**config.mk**
```make
export PLATFORM = asap7
export DESIGN_NAME = shift_reg_seq_ctrl
export DESIGN_NICKNAME = d
export VERILOG_FILES = /design/src/rtl/shift_reg_seq_ctrl.sv
export SDC_FILE = /design/constraint.sdc
export NUM_CORES = 1
export LEC_CHECK = 0
export BUFFER_PORTS_ARGS = -buffer_cell BUFx4_ASAP7_75t_R
export CAP_MARGIN = 30
export CELL_PAD_IN_SITES_DETAIL_PLACEMENT = 1
export CELL_PAD_IN_SITES_GLOBAL_PLACEMENT = 1
export CORE_ASPECT_RATIO = 0.5
export CORE_UTILIZATION = 36
export CORNER = TC
export DETAILED_ROUTE_END_ITERATION = 10
export PLACE_DENSITY_LB_ADDON = 0.1
export SYNTH_ARGS = -nofsm -noshare
export SYNTH_HDL_FRONTEND = slang
export SYNTH_SLANG_ARGS = --single-unit
```
**constraint.sdc**
```tcl
# times in ps, capacitances in fF
create_clock -name clk -period 205 [get_ports clk]
set_input_delay 61.5 -clock clk [delete_from_list [all_inputs] [get_ports clk]]
set_output_delay 61.5 -clock clk [all_outputs]
set_load 10 [all_outputs]
```
**src/rtl/shift_reg_seq_ctrl.sv**
```systemverilog
// Frame sequencer for a serial-in/parallel-out shift register.
// Gates the shift enable for a start-marked, strobed bit stream. After MSB
// accepted bits it captures the register's parallel output into a holding
// word that is offered on a valid/ready handshake.
// Optional build macro SR_SEQ_PARITY_EN adds a trailing even-parity bit
// per frame and drives par_err; without it par_err is tied low.
module shift_reg_seq_ctrl #(
  parameter int unsigned MSB = 32
) (
  input  logic           clk,
  input  logic           rstn,
  input  logic           start,
  input  logic           din,
  input  logic           din_vld,
  output logic           sr_en,
  output logic           sr_d,
  input  logic [MSB-1:0] sr_out,
  output logic [MSB-1:0] word,
  output logic           word_vld,
  input  logic           word_rdy,
  output logic           busy,
  output logic           overrun,
  output logic           par_err
);

  localparam int unsigned CNT_W = $clog2(MSB + 1);

  typedef enum logic [1:0] {
    IDLE    = 2'd0,
    SHIFT   = 2'd1,
    CAPTURE = 2'd2,
    PARITY  = 2'd3
  } state_t;

  state_t           state;
  state_t           state_nxt;
  logic [CNT_W-1:0] bit_cnt;
  logic [CNT_W-1:0] cnt_nxt;
  logic             last_bit;
  logic             load;
  logic             drop;
  logic             clr_ovr;
`ifdef SR_SEQ_PARITY_EN
  logic             par_take;
  logic             par_bit;
`endif

  assign sr_d     = din;
  assign busy     = (state != IDLE);
  assign sr_en    = (state == SHIFT) && din_vld && !start;
  assign last_bit = (bit_cnt == CNT_W'(MSB - 1));

  // State and bit counter registers
  always_ff @(posedge clk or negedge rstn) begin
    if (!rstn) begin
      state   <= IDLE;
      bit_cnt <= '0;
    end else begin
      state   <= state_nxt;
      bit_cnt <= cnt_nxt;
    end
  end

  // Next-state, counter and capture strobes
  always_comb begin
    state_nxt = state;
    cnt_nxt   = bit_cnt;
    load      = 1'b0;
    drop      = 1'b0;
    clr_ovr   = 1'b0;
`ifdef SR_SEQ_PARITY_EN
    par_take  = 1'b0;
`endif
    case (state)
      IDLE: begin
        if (start) begin
          state_nxt = SHIFT;
          cnt_nxt   = '0;
          clr_ovr   = 1'b1;
        end
      end
      SHIFT: begin
        if (start) begin
          cnt_nxt = '0;
        end else if (din_vld) begin
          cnt_nxt = bit_cnt + CNT_W'(1);
          if (last_bit) begin
`ifdef SR_SEQ_PARITY_EN
            state_nxt = PARITY;
`else
            state_nxt = CAPTURE;
`endif
          end
        end
      end
`ifdef SR_SEQ_PARITY_EN
      PARITY: begin
        if (start) begin
          state_nxt = SHIFT;
          cnt_nxt   = '0;
        end else if (din_vld) begin
          state_nxt = CAPTURE;
          par_take  = 1'b1;
        end
      end
`endif
      CAPTURE: begin
        // A pending word may be replaced only if it is consumed this cycle
        load = !word_vld || word_rdy;
        drop = !load;
        if (start) begin
          state_nxt = SHIFT;
          cnt_nxt   = '0;
        end else begin
          state_nxt = IDLE;
        end
      end
      default: begin
        state_nxt = IDLE;
        cnt_nxt   = '0;
      end
    endcase
  end

  // Holding word, handshake valid and sticky overrun
  always_ff @(posedge clk or negedge rstn) begin
    if (!rstn) begin
      word     <= '0;
      word_vld <= 1'b0;
      overrun  <= 1'b0;
    end else begin
      if (load) begin
        word     <= sr_out;
        word_vld <= 1'b1;
      end else if (word_vld && word_rdy) begin
        word_vld <= 1'b0;
      end
      if (clr_ovr) begin
        overrun <= 1'b0;
      end else if (drop) begin
        overrun <= 1'b1;
      end
    end
  end

`ifdef SR_SEQ_PARITY_EN
  // Trailing parity bit and even-parity check, updated on word load
  always_ff @(posedge clk or negedge rstn) begin
    if (!rstn) begin
      par_bit <= 1'b0;
      par_err <= 1'b0;
    end else begin
      if (par_take) begin
        par_bit <= din;
      end
      if (load) begin
        par_err <= (^sr_out) ^ par_bit;
      end
    end
  end
`else
  assign par_err = 1'b0;
`endif

endmodule

```
**asap7_excerpts/config.mk**
```make
# Some lines of asap7/config.mk
# The design's config.mk overrides what is set with ?=.
export DONT_USE_CELLS          = *x1p*_ASAP7* *xp*_ASAP7*
export DONT_USE_CELLS          += SDF* ICG*
export PLACE_DENSITY ?= 0.60
export MIN_ROUTING_LAYER       ?= M2
export MIN_CLK_ROUTING_LAYER   ?= M4
export MAX_ROUTING_LAYER       ?= M7
```
**asap7_excerpts/tech.lef**
```lef
# Some lines of asap7/lef/asap7_tech_1x_201209.lef
LAYER M2
  TYPE ROUTING ;
  DIRECTION HORIZONTAL ;
  WIDTH 0.018 ;
  PITCH 0.045 0.036 ;
END M2
LAYER M3
  TYPE ROUTING ;
  DIRECTION VERTICAL ;
  PITCH 0.036 ;
  WIDTH 0.018 ;
END M3
LAYER M4
  TYPE ROUTING ;
  DIRECTION HORIZONTAL ;
  PITCH 0.048 ;
  WIDTH 0.024 ;
END M4
LAYER M5
  TYPE ROUTING ;
  DIRECTION VERTICAL ;
  PITCH 0.048 ;
  WIDTH 0.024 ;
END M5
LAYER M6
  TYPE ROUTING ;
  DIRECTION HORIZONTAL ;
  PITCH 0.064 ;
  WIDTH 0.032 ;
END M6
LAYER M7
  TYPE ROUTING ;
  DIRECTION VERTICAL ;
  PITCH 0.064 ;
  WIDTH 0.032 ;
  TYPE ROUTING ;
  DIRECTION VERTICAL ;
END M7
# Some lines of asap7/lef/asap7sc7p5t_28_R_1x_220121a.lef
SITE asap7sc7p5t
  CLASS CORE ;
  SIZE 0.054 BY 0.270 ;
END asap7sc7p5t
```
**asap7_excerpts/setRC.tcl**
```tcl
# Some lines of asap7/setRC.tcl
# kohm/um and fF/um, for estimates until the routed wires are extracted.
set_layer_rc -layer M2 -resistance 4.62311E-02 -capacitance 1.84542E-01
set_layer_rc -layer M3 -resistance 3.63251E-02 -capacitance 1.53955E-01
set_layer_rc -layer M4 -resistance 2.03083E-02 -capacitance 1.89434E-01
set_layer_rc -layer M5 -resistance 1.93005E-02 -capacitance 1.71593E-01
set_layer_rc -layer M6 -resistance 1.18619E-02 -capacitance 1.76146E-01
set_layer_rc -layer M7 -resistance 1.25311E-02 -capacitance 1.47030E-01
set_wire_rc -signal -resistance 3.23151E-02 -capacitance 1.73323E-01
set_wire_rc -clock -resistance 5.13971E-02 -capacitance 1.44549E-01
```
**asap7_excerpts/cells.lib**
```liberty
/* Excerpt of the cell library that the flow read, with its values unchanged. It holds, for a
   selection of cell families, the type with the most instances after synthesis of the first run.
   Some cells of the worst setup path after synthesis of the first run are included. Some of that
   path's arcs have their delay table, with only the index points near the path's slews and loads.
   The other tables are samples, cut to their first index points. All files have the units and
   conditions of the first. Everything else is left out. */
/* asap7/lib/NLDM/asap7sc7p5t_INVBUF_RVT_TT_nldm_220122.lib.gz */
library (asap7sc7p5t_INVBUF_RVT_TT_nldm_211120) {
  delay_model : table_lookup;
  capacitive_load_unit (1,ff);
  leakage_power_unit : "1pW";
  time_unit : "1ps";
  voltage_unit : "1V";
  nom_temperature : 25;
  nom_voltage : 0.7;
  operating_conditions (PVT_0P7V_25C) {
    process : 1;
    temperature : 25;
    voltage : 0.7;
  }
  lu_table_template (delay_template_7x7_x1) {
    variable_1 : input_net_transition;
    variable_2 : total_output_net_capacitance;
  }
  cell (BUFx6f_ASAP7_75t_R) {
    area : 0.1458;
    pin (Y) {
      direction : output;
      function : "A";
      timing () {
        related_pin : "A";
        timing_sense : positive_unate;
        timing_type : combinational;
        cell_fall (delay_template_7x7_x1) {
          index_1 ("20, 40");
          index_2 ("2.88, 5.76, 11.52");
          values ( \
            "21.2604, 23.4789, 27.2467", \
            "27.2737, 29.6023, 33.501" \
          );
        }
      }
    }
    pin (A) {
      direction : input;
      capacitance : 1.20287;
    }
  }
  cell (INVx1_ASAP7_75t_R) {
    area : 0.04374;
    leakage_power () {
      value : 51.1588;
    }
    pin (Y) {
      direction : output;
      function : "!A";
    }
    pin (A) {
      direction : input;
      capacitance : 0.619928;
    }
  }
  cell (INVx4_ASAP7_75t_R) {
    area : 0.08748;
    pin (Y) {
      direction : output;
      function : "!A";
      timing () {
        related_pin : "A";
        timing_sense : negative_unate;
        timing_type : combinational;
        cell_rise (delay_template_7x7_x1) {
          index_1 ("10, 20");
          index_2 ("2.88, 5.76");
          values ( \
            "8.37148, 11.3026", \
            "11.1416, 14.9496" \
          );
        }
      }
    }
    pin (A) {
      direction : input;
      capacitance : 2.33645;
    }
  }
}
/* asap7/lib/NLDM/asap7sc7p5t_SEQ_RVT_TT_nldm_220123.lib */
library (asap7sc7p5t_SEQ_RVT_TT_nldm_220123) {
  lu_table_template (delay_template_7x7) {
    variable_1 : input_net_transition;
    variable_2 : total_output_net_capacitance;
  }
  power_lut_template (passive_power_template_7x1) {
    variable_1 : input_transition_time;
  }
  cell (DFFASRHQNx1_ASAP7_75t_R) {
    area : 0.37908;
    leakage_power () {
      value : 288.555;
    }
    pin (QN) {
      direction : output;
      function : "IQN";
      timing () {
        related_pin : "CLK";
        timing_sense : non_unate;
        timing_type : rising_edge;
        cell_fall (delay_template_7x7) {
          index_1 ("5, 10");
          index_2 ("0.72, 1.44, 2.88, 5.76");
          values ( \
            "52.3163, 58.133, 67.2161, 80.6453", \
            "54.0278, 59.8579, 68.9454, 82.3745" \
          );
        }
      }
    }
    pin (CLK) {
      direction : input;
      capacitance : 0.462899;
      internal_power () {
        when : "(!D * !RESETN * !SETN * !QN)";
        rise_power (passive_power_template_7x1) {
          index_1 ("5, 10, 20");
          values ( \
            "0.267014, 0.264108, 0.259228" \
          );
        }
      }
    }
    pin (D) {
      direction : input;
      capacitance : 0.561679;
    }
    pin (RESETN) {
      direction : input;
      capacitance : 0.73979;
    }
    pin (SETN) {
      direction : input;
      capacitance : 1.07945;
    }
    ff (IQN,IQNN) {
      clear : "!SETN";
      clocked_on : "CLK";
      next_state : "!D";
      preset : "!RESETN";
    }
  }
}
/* asap7/lib/NLDM/asap7sc7p5t_SIMPLE_RVT_TT_nldm_211120.lib.gz */
library (asap7sc7p5t_SIMPLE_RVT_TT_nldm_211120) {
  lu_table_template (delay_template_7x7_x1) {
    variable_1 : input_net_transition;
    variable_2 : total_output_net_capacitance;
  }
  cell (AND3x4_ASAP7_75t_R) {
    area : 0.20412;
    pin (Y) {
      direction : output;
      function : "(A * B * C)";
      timing () {
        related_pin : "B";
        timing_sense : positive_unate;
        timing_type : combinational;
        cell_rise (delay_template_7x7_x1) {
          index_1 ("40, 80");
          index_2 ("2.88, 5.76");
          values ( \
            "35.4894, 39.7182", \
            "42.2205, 46.5761" \
          );
        }
      }
    }
    pin (A) {
      direction : input;
      capacitance : 0.994911;
    }
    pin (B) {
      direction : input;
      capacitance : 0.952843;
    }
    pin (C) {
      direction : input;
      capacitance : 0.984791;
    }
  }
  cell (AND4x2_ASAP7_75t_R) {
    area : 0.11664;
    pin (Y) {
      direction : output;
      function : "(A * B * C * D)";
      timing () {
        related_pin : "A";
        timing_sense : positive_unate;
        timing_type : combinational;
        cell_rise (delay_template_7x7_x1) {
          index_1 ("10, 20");
          index_2 ("11.52, 23.04, 46.08");
          values ( \
            "59.23, 82.975, 128.907", \
            "61.7787, 85.5139, 131.456" \
          );
        }
      }
    }
    pin (A) {
      direction : input;
      capacitance : 0.594102;
    }
    pin (B) {
      direction : input;
      capacitance : 0.551155;
    }
    pin (C) {
      direction : input;
      capacitance : 0.548683;
    }
    pin (D) {
      direction : input;
      capacitance : 0.565816;
    }
  }
  cell (NOR2x1_ASAP7_75t_R) {
    area : 0.08748;
    leakage_power () {
      value : 82.0628;
    }
    pin (Y) {
      direction : output;
      function : "(!A * !B)";
    }
    pin (A) {
      direction : input;
      capacitance : 1.00136;
    }
    pin (B) {
      direction : input;
      capacitance : 1.01718;
    }
  }
  cell (OR2x6_ASAP7_75t_R) {
    area : 0.17496;
    pin (Y) {
      direction : output;
      function : "(A) + (B)";
      timing () {
        related_pin : "A";
        timing_sense : positive_unate;
        timing_type : combinational;
        cell_rise (delay_template_7x7_x1) {
          index_1 ("10, 20");
          index_2 ("2.88, 5.76");
          values ( \
            "20.8617, 23.5441", \
            "24.3904, 27.0488" \
          );
        }
      }
    }
    pin (A) {
      direction : input;
      capacitance : 1.01676;
    }
    pin (B) {
      direction : input;
      capacitance : 1.00292;
    }
  }
}
```
# Cells and area after synthesis of the first run, for the excerpt's cell types

Instances and area:

| library cell     | number | area of all instances (µm²) |
|---|---|---|
| DFFASRHQNx1      | 42     | 15.921 |
| INVx1            | 38     | 1.662 |
| NOR2x1           | 35     | 3.062 |
| BUFx6f           | 4      | 0.583 |
| AND3x4           | 1      | 0.204 |
| OR2x6            | 1      | 0.175 |
| AND4x2           | 1      | 0.117 |
| INVx4            | 1      | 0.087 |
| other types (17) | 70     | 7.698 |
| total            | 193    | 29.510 |

# Worst setup path after synthesis of the first run, arc by arc

No wires, ideal clock.

Path type: reg2reg
Clock arrival at the launching flip-flop: 0.0 ps

Arcs:

| library cell | arc     | transitions | input transition (ps) | fanout | load (fF) | cell delay (ps) |
|---|---|---|---|---|---|---|
| DFFASRHQNx1  | CLK->QN | rise->fall  | 0.0                   | 2      | 1.60      | 57.4 |
| BUFx6f       | A->Y    | fall->fall  | 28.9                  | 10     | 8.21      | 27.8 |
| INVx4        | A->Y    | fall->rise  | 14.5                  | 5      | 2.69      | 9.4 |
| AND4x2       | A->Y    | rise->rise  | 10.1                  | 3      | 11.52     | 59.3 |
| AND3x4       | B->Y    | rise->rise  | 60.7                  | 2      | 1.58      | 37.0 |
| OR2x6        | A->Y    | rise->rise  | 12.5                  | 1      | 0.56      | 19.6 |

Arrival: 210.5 ps
Data required time: 186.5 ps
Setup slack: -24.1 ps

==> impl_metrics.ini, run 1 <==
[drt]
routed_wl_um = 800
routedWlPerCell_um = 1.85
antenna_left = 0
via_per_inst = 5.74
vias = 2485
drcViolationCount = 0
drtPass1Iterations = 4
dr.first_iter.drc_count = 51
wl_m3_um = 410
wl_m4_um = 72
wl_m2_um = 276

[placement]
port_buffers = 72
globalplace.congestion = 0.530
hpwl_um = 448

[floorplanning]
die-area_um2 = 124
core_um2 = 79.1
rows = 23
die_h_um = 8.40
die_w_um = 14.8
io-pin-count = 76
initial_utilization = 0.373

[global_route]
grtUsageTotal = 0.0748
grt_pass1_wl_um = 1150
grt_max_degree = 43
grt_overflow_total = 0
first_global_vias = 2446

[sta]
finalCriticalPeriod_ps = 271
setup_slack_ps = -66.2
fmax_ghz = 3.69
final_max_slew_viol_count = 0
fin_skew_ps = 2.66
post-route-period-util = 1.32
relSlewSlack = 0.612
holdWs_ps = 11.2
tightest_slew_ps = 124
finalHoldViolCount = 0
rsz0062_at_grt = yes
setup_violations = 76

[worst_hold_path]
hold_path_class = input pin to asynchronous set/reset pin

[logic_synthesis]
synth.top_cell.area_share = 0.540
synth.avg_cell_area_um2 = 0.153
synth.most_common_cell = DFFASRHQNx1
syn_inst = 193
yosys_warnings = 1
ys_top_cells_by_area = DFFASRHQNx1, AO21x2, NOR2x1, INVx1, BUFx12f
yosysSeqAreaShare = 0.540
synth_flop_cell = DFFASRHQNx1
synth_top_cell_by_area = DFFASRHQNx1
synthArstFlopShare = 1.00
synthTopCellsByCount = DFFASRHQNx1, INVx1, NOR2x1
yosysUniqueCellTypes = 25
synth_seq_cells = 42
syn-cell-area_um2 = 29.5

[cts]
cts_made_buffers = 5
ctsHoldBuffers = 0
cts.sinks = 42
cts_max_path_buffers = 2
worstSkewPairLatency_ps = 57
cts_root_buf = BUFx4
clk_pin_slew_ps = 25
cts_tree = done
htreeDepth = 2

[final_layout]
drive_above_1_share = 0.636
fin_nets = 425
diodes = 0
finish.utilization = 0.662
area_growth_pct = 77.5
nFillCells = 586

[setup_path]
startpoint = state[0]
path_buf_inv = 2
r2r_setup_slack_ps = -43
required_ps = 144
path_cells = INVx4 > AND4x2 > BUFx6f
r2r_cells = 7
cp-end-kind = primary output
critPathTopFamily = flip-flops
max_stage_delay_ps = 77
start_kind = flip-flop
cp_max_fo = 3
worstPathArrival_ps = 210
slowest_stage = DFFASRHQNx1
crit_type = flip-flop to primary output
reg2reg_to = word[21]
timing.rr.start = state[1]

[run]
cap_viol_max_count = 0

[power_and_ir_drop]
leakage_uw = 0.0723
vdd_ir_drop_max_uv = 3390
netSwitchingFraction = 0.270
power_switching_uw = 103
p_per_area_nw_per_um2 = 7280
pwr-share-comb = 0.116
power_frac_clock = 0.378
intPower_uw = 278
pwr-share-seq = 0.506

[status]
status = finished with violations
failed_checks = setup timing
flip-flops by register name, indices dropped and copies added (netlist names):
register and count:
word_vld 1, bit_cnt 6, word 32, overrun 1, state 2
cell families (layout without fill, tap and decap cells):
family          after synthesis  count (layout)  share of synthesized area
compound gates               44              44                      0.153
buf+inv                      50             203                      0.122
other cells                   2              43                    0.00296
xor+xnor                      4               4                     0.0217
simple gates                 51              51                      0.161
flops                        42              42                      0.540
layout make-up:
type / instances / area, µm² / area share
tap: 46 / 1.34 / 0.0256
inverter: 40 / 1.85 / 0.0353
tie: 43 / 1.88 / 0.0359
timing repair buffer: 156 / 18.9 / 0.361
sequential: 42 / 15.9 / 0.304
clock inverter: 1 / 0.0729 / 0.00139
clock buffer: 6 / 0.685 / 0.0131
multi-input combinational: 99 / 11.7 / 0.223
cell usage in the layout, fill, tap and decap left out:
cell | Yosys | final
BUFx3 | 0 | 64
BUFx6f | 4 | 45
DFFASRHQNx1 | 42 | 42
TIEHIx1 | 1 | 42
BUFx4 | 0 | 41
INVx1 | 38 | 36
AO21x2 | 32 | 32
NOR2x2 | 0 | 29
NOR2x1 | 35 | 6
BUFx12f | 4 | 6
AO21x1 | 5 | 5
OA21x2 | 4 | 4
OR4x1 | 3 | 3
AND2x2 | 4 | 3
XNOR2x2 | 3 | 3
AND3x1 | 3 | 3
BUFx16f | 0 | 3
INVx2 | 0 | 2
OR3x1 | 2 | 2
INVx3 | 1 | 2
OA211x2 | 2 | 2
NAND2x2 | 0 | 1
INVx4 | 1 | 1
AND4x2 | 1 | 1
XOR2x2 | 1 | 1
AOI211x1 | 1 | 1
AND2x4 | 0 | 1
AND3x4 | 1 | 1
OR2x6 | 1 | 1
TIELOx1 | 1 | 1
BUFx8 | 0 | 1
BUFx24 | 0 | 1
BUFx4f | 0 | 1
stage by stage:
step | instance area, µm² | cells | setup slack, ps | power, µW | setup TNS, ps
6_report | 52.4 | 433 | -66.2 | 381 | -2206
5_1_grt | 52.4 | 433 | -72.6 | 393 | -2736
4_1_cts | 49.4 | 413 | -66.2 | 381 | -2181
3_5_place_dp | 40.3 | 358 | -26.0 | 242 | -489
3_3_place_gp | 40.3 | 358 | -25.3 | 241 | -436
2_1_floorplan | 31.5 | 234 | -22.0 | 215 | -701
layer usage:
layer,GRT usage,up-vias,part of all wire
M2,0.157,1347,0.35
M5,0.0290,0,0.051
M1,-,931,-
M6,0,0,0
M3,0.149,148,0.51
M4,0.0317,59,0.090
M7,0,-,0
power by group through the flow:
| stage | combinational (µW) | sequential [µW] | clock, µW |
|---|---|---|---|
| 2_1_floorplan | 15.0 | 200 | 0 |
| 3_3_place_gp | 42.0 | 199 | 0 |
| 3_5_place_dp | 42.2 | 199 | 0 |
| 4_1_cts | 42.8 | 193 | 146 |
| 5_1_grt | 46.3 | 193 | 154 |
| 6_report | 44.3 | 193 | 144 |
worst max path at each step:
stage                 endpoint  cells after the start
floorplan           bit_cnt[5]                      5
global placement         sr_en                      4
detailed placement       sr_en                      4
CTS                      sr_en                      3
global route             sr_en                      3
finish                   sr_en                      3
repair_timing:
| action | in CTS | in global routing |
|---|---|---|
| hold endpoints to repair | 0 | 0 |
| pin swaps | 25 | 22 |
| cloned | 9 | 1 |
| endpoints found under the setup margin | 73 | 74 |
| gates resized for setup | 110 | 25 |
| setup buffers | 40 | 23 |
Power figures use the tool's default switching activity.
==> inputs of run 2 (changes only) <==
MAX_ROUTING_LAYER = M5   (was unset)
==> impl_metrics.ini, run 2 (synthesis gave the netlist of run 1 again) <==
[status]
status = finished with violations
failed_checks = setup timing

[setup_path]
cp_max_fo = 3
slowest_stage = DFFASRHQNx1
worstPathArrival_ps = 208
r2r_cells = 8
start_kind = flip-flop
r2r_setup_slack_ps = -46
crit_type = flip-flop to primary output
path_buf_inv = 2
critPathTopFamily = flip-flops
timing.rr.start = state[1]
max_stage_delay_ps = 76
cp-end-kind = primary output
required_ps = 144
path_cells = INVx4 > AND4x2 > BUFx6f
reg2reg_to = word[19]

[final_layout]
drive_above_1_share = 0.614
design_area_um2 = 51.9
top_register = word
area_growth_pct = 75.8
final_common_cell = BUFx3
fin_nets = 424
multi_input_area_um2 = 11.2
finish.utilization = 0.656
regArea_um2 = 15.9
diodes = 0
nFillCells = 589
largestRegisters = word x32, bit_cnt x6, state x2
largest_reg_flops = 32
final_cell_mix = BUFx3, DFFASRHQNx1, TIEHIx1, BUFx6f, BUFx4

[sta]
final_max_slew_viol_count = 0
rsz0062_at_grt = yes
setup_violations = 73
fmax_ghz = 3.71
fin_skew_ps = 3.03
finalHoldViolCount = 0
setup_slack_ps = -64.3
relSlewSlack = 0.658
finalCriticalPeriod_ps = 269
post-route-period-util = 1.31
tightest_slew_ps = 110

[floorplanning]
die_w_um = 14.8
core_um2 = 79.1
die-area_um2 = 124
initial_utilization = 0.373
rows = 23
die_h_um = 8.40
io-pin-count = 76

[placement]
port_buffers = 72
place_area_um2 = 40.3
hpwl_um = 453
globalplace.congestion = 0.580

[cts]
cts_max_path_buffers = 2
ctsHoldBuffers = 0
cts.sinks = 42
cts_made_buffers = 5
clk_pin_slew_ps = 25
htreeDepth = 2
cts_root_buf = BUFx4
worstSkewPairLatency_ps = 56
cts_tree = done

[drt]
drcViolationCount = 0
via_per_inst = 5.66
antenna_left = 0
drtPass1Iterations = 3
dr.first_iter.drc_count = 59
routed_wl_um = 764
vias = 2447
routedWlPerCell_um = 1.77

[power_and_ir_drop]
vdd_ir_drop_max_uv = 3940
p_per_area_nw_per_um2 = 7300
leakage_uw = 0.0716

[global_route]
grt_pass1_wl_um = 1170
grtUsageTotal = 0.0999
first_global_vias = 2444
grt_max_degree = 43
grt_overflow_total = 0

[run]
cap_viol_max_count = 0

[worst_hold_path]
hold_path_class = input pin to asynchronous set/reset pin
run 2: layout make-up:
cell class / instances / share of cell area
Inverter: 40 / 0.0357
Timing Repair Buffer: 155 / 0.365
Clock buffer: 6 / 0.0132
Sequential cell: 42 / 0.307
Tie cell: 43 / 0.0362
Multi-Input combinational cell: 99 / 0.216
Clock inverter: 1 / 0.00140
Tap cell: 46 / 0.0258
run 2: worst reg2reg max path, delay by kind of cell, from the launching register on:
kind | cells | stage delay, ps
DFF | 1 | 70
AOI/OAI and AO/OA | 2 | 58
buffers and inverters | 5 | 98
and+or+nand+nor | 1 | 10
run 2: what timing repair did:
action                                  CTS  global route
setup buffers                            41            21
pin swaps                                19             5
gates resized for setup                 117             5
endpoints found under the setup margin   73            73
gates cloned                              9             0
run 2: stage by stage:
stage / power (µW) / hold WS, ps / std cells / worst slack [ps] / TNS (ps)
final: 379 / 19.8 / 432 / -64.3 / -2126
after global routing: 391 / 20.8 / 432 / -70.5 / -2593
after CTS: 381 / 21.5 / 413 / -65.7 / -2154
after detailed placement: 242 / 74.6 / 358 / -26.4 / -500
after global placement: 241 / 73.1 / 358 / -25.3 / -438
after floorplan: 215 / 40.3 / 234 / -22.0 / -701
run 2: power breakdown:
part / switching (µW) / total (µW) / leakage, µW / internal [µW]
sequential: 0.572 / 193 / 0.00815 / 192
combinational: 20.8 / 43.2 / 0.0626 / 22.4
clock: 79.8 / 142 / 0.000912 / 62.7
total: 101 / 379 / 0.0716 / 277
run 2: routing by layer:
| layer | vias to the layer above | track usage | routed length, µm |
|---|---|---|---|
| M5 | 0 | 0.0311 | 49 |
| M6 | 0 | - | 0 |
| M2 | 1327 | 0.168 | 292 |
| M7 | - | - | 0 |
| M4 | 65 | 0.0262 | 52 |
| M3 | 126 | 0.151 | 370 |
| M1 | 929 | - | - |
run 2: worst max-delay path by stage:
stage	startpoint	to	slack [ps]	cells after the start
final	state[0]	sr_en	-64	3
after global placement	start	sr_en	-25	4
after floorplan	state[0]	bit_cnt[5]	-22	5
after detailed placement	start	sr_en	-26	4
after CTS	state[0]	sr_en	-66	3
after global routing	state[0]	sr_en	-71	3
==> inputs of run 3 (changes only) <==
ABC_CLOCK_PERIOD_IN_PS = 205   (was unset)
PLACE_DENSITY = 0.76   (was unset)
PLACE_DENSITY_LB_ADDON = unset   (was 0.1)
==> impl_metrics.ini, run 3 (synthesis gave the netlist of run 1 again) <==
[status]
status = finished with violations
failed_checks = setup timing

[cts]
cts.sinks = 42
cts_tree = done
ctsHoldBuffers = 0
cts_made_buffers = 5
cts_root_buf = BUFx4
worstSkewPairLatency_ps = 57
htreeDepth = 2
clk_pin_slew_ps = 25
cts_max_path_buffers = 2

[sta]
post-route-period-util = 1.33
finalCriticalPeriod_ps = 272
rsz0062_at_grt = yes
relSlewSlack = 0.613
final_max_slew_viol_count = 0
holdWs_ps = 16.7
fmax_ghz = 3.67
tightest_slew_ps = 124
setup_slack_ps = -67.4
fin_skew_ps = 3.85
setup_violations = 74
finalHoldViolCount = 0

[final_layout]
fin_nets = 422
largest_reg_flops = 32
design_area_um2 = 52.0
diodes = 0
largestRegisters = word x32, bit_cnt x6, state x2
area_growth_pct = 76.2
final_common_cell = BUFx3
drive_above_1_share = 0.622
top_register = word
final_cell_mix = BUFx3, DFFASRHQNx1, TIEHIx1, BUFx6f, BUFx4

[drt]
dr.first_iter.drc_count = 39
routed_wl_um = 900
antenna_left = 0
drcViolationCount = 0
vias = 2493
drtPass1Iterations = 3
via_per_inst = 5.80
routedWlPerCell_um = 2.09

[global_route]
grt_overflow_total = 0
grt_max_degree = 43
first_global_vias = 2477
grtUsageTotal = 0.110
grt_pass1_wl_um = 1270

[floorplanning]
die_w_um = 14.8
die-area_um2 = 124
io-pin-count = 76
die_h_um = 8.40
rows = 23
initial_utilization = 0.373
core_um2 = 79.1

[run]
cap_viol_max_count = 0

[placement]
hpwl_um = 464
port_buffers = 72
place_area_um2 = 40.3
globalplace.congestion = 0.581
pre_cts_ws_ps = -26.8

[setup_path]
cp-end-kind = primary output
required_ps = 144
cp_max_fo = 3
crit_type = flip-flop to primary output
worstPathArrival_ps = 211
start_kind = flip-flop

[power_and_ir_drop]
p_per_area_nw_per_um2 = 7270
leakage_uw = 0.0719
p_total_uw = 378
vdd_ir_drop_max_uv = 3640

[worst_hold_path]
hold_path_class = input pin to asynchronous set/reset pin
## run 3: metal layers
metal,share of wire,wire length [µm],global-route usage
M7,0,0,-
M3,0.54,488,0.191
M6,0,0,-
M4,0.060,54,0.0233
M2,0.33,301,0.154
M5,0.062,56,0.0428
## run 3: critical path, stage by stage (launching register included)
cell and delay, ps:
DFFASRHQNx1 78, INVx4 13, AND4x2 37, BUFx6f 24
## run 3: cell type report
| type | instances | area (µm²) |
|---|---|---|
| Clock buffer | 6 | 0.685 |
| Sequential cell | 42 | 15.9 |
| Timing Repair Buffer | 153 | 18.8 |
| Inverter | 40 | 1.85 |
| Tie cell | 43 | 1.88 |
| Tap cell | 46 | 1.34 |
| Multi-Input combinational cell | 99 | 11.4 |
| Clock inverter | 1 | 0.0729 |
| Fill cell | 566 | 27.1 |
## run 3: path summary, 6_finish.rpt
path / slack [ps] / end / start / cells past startpoint
max: -67 / sr_en / state[0] / 3
min: 17 / word[14] / rstn / 1
max reg2reg: -38 / word[27] / state[1] / 7
min reg2reg: 72 / state[1] / bit_cnt[5] / 1
max in group asynchronous: 149 / bit_cnt[0] / rstn / 1
min in group clk: 31 / word[30] / sr_out[30] / 2
## run 3: power by group
group	internal [µW]	switching, µW
registers	192	0.622
clock network	62.6	78.4
logic	22.4	21.7
total	277	101
## run 3: through the flow
| step | cells | util | TNS (ps) |
|---|---|---|---|
| after floorplan | 234 | - | -701 |
| after global placement | 358 | 0.509 | -374 |
| after detailed placement | 358 | 0.509 | -422 |
| after CTS | 415 | 0.629 | -1753 |
| after global routing | 430 | 0.657 | -2292 |
| final | 430 | 0.657 | -1909 |
## run 3: repair_timing
item                       CTS  global route
hold endpoints to repair     0             0
setup buffers               40            18
setup endpoints to repair   73            75
cloned                      10             0
resized for setup          112            18
pin swaps                   30            11
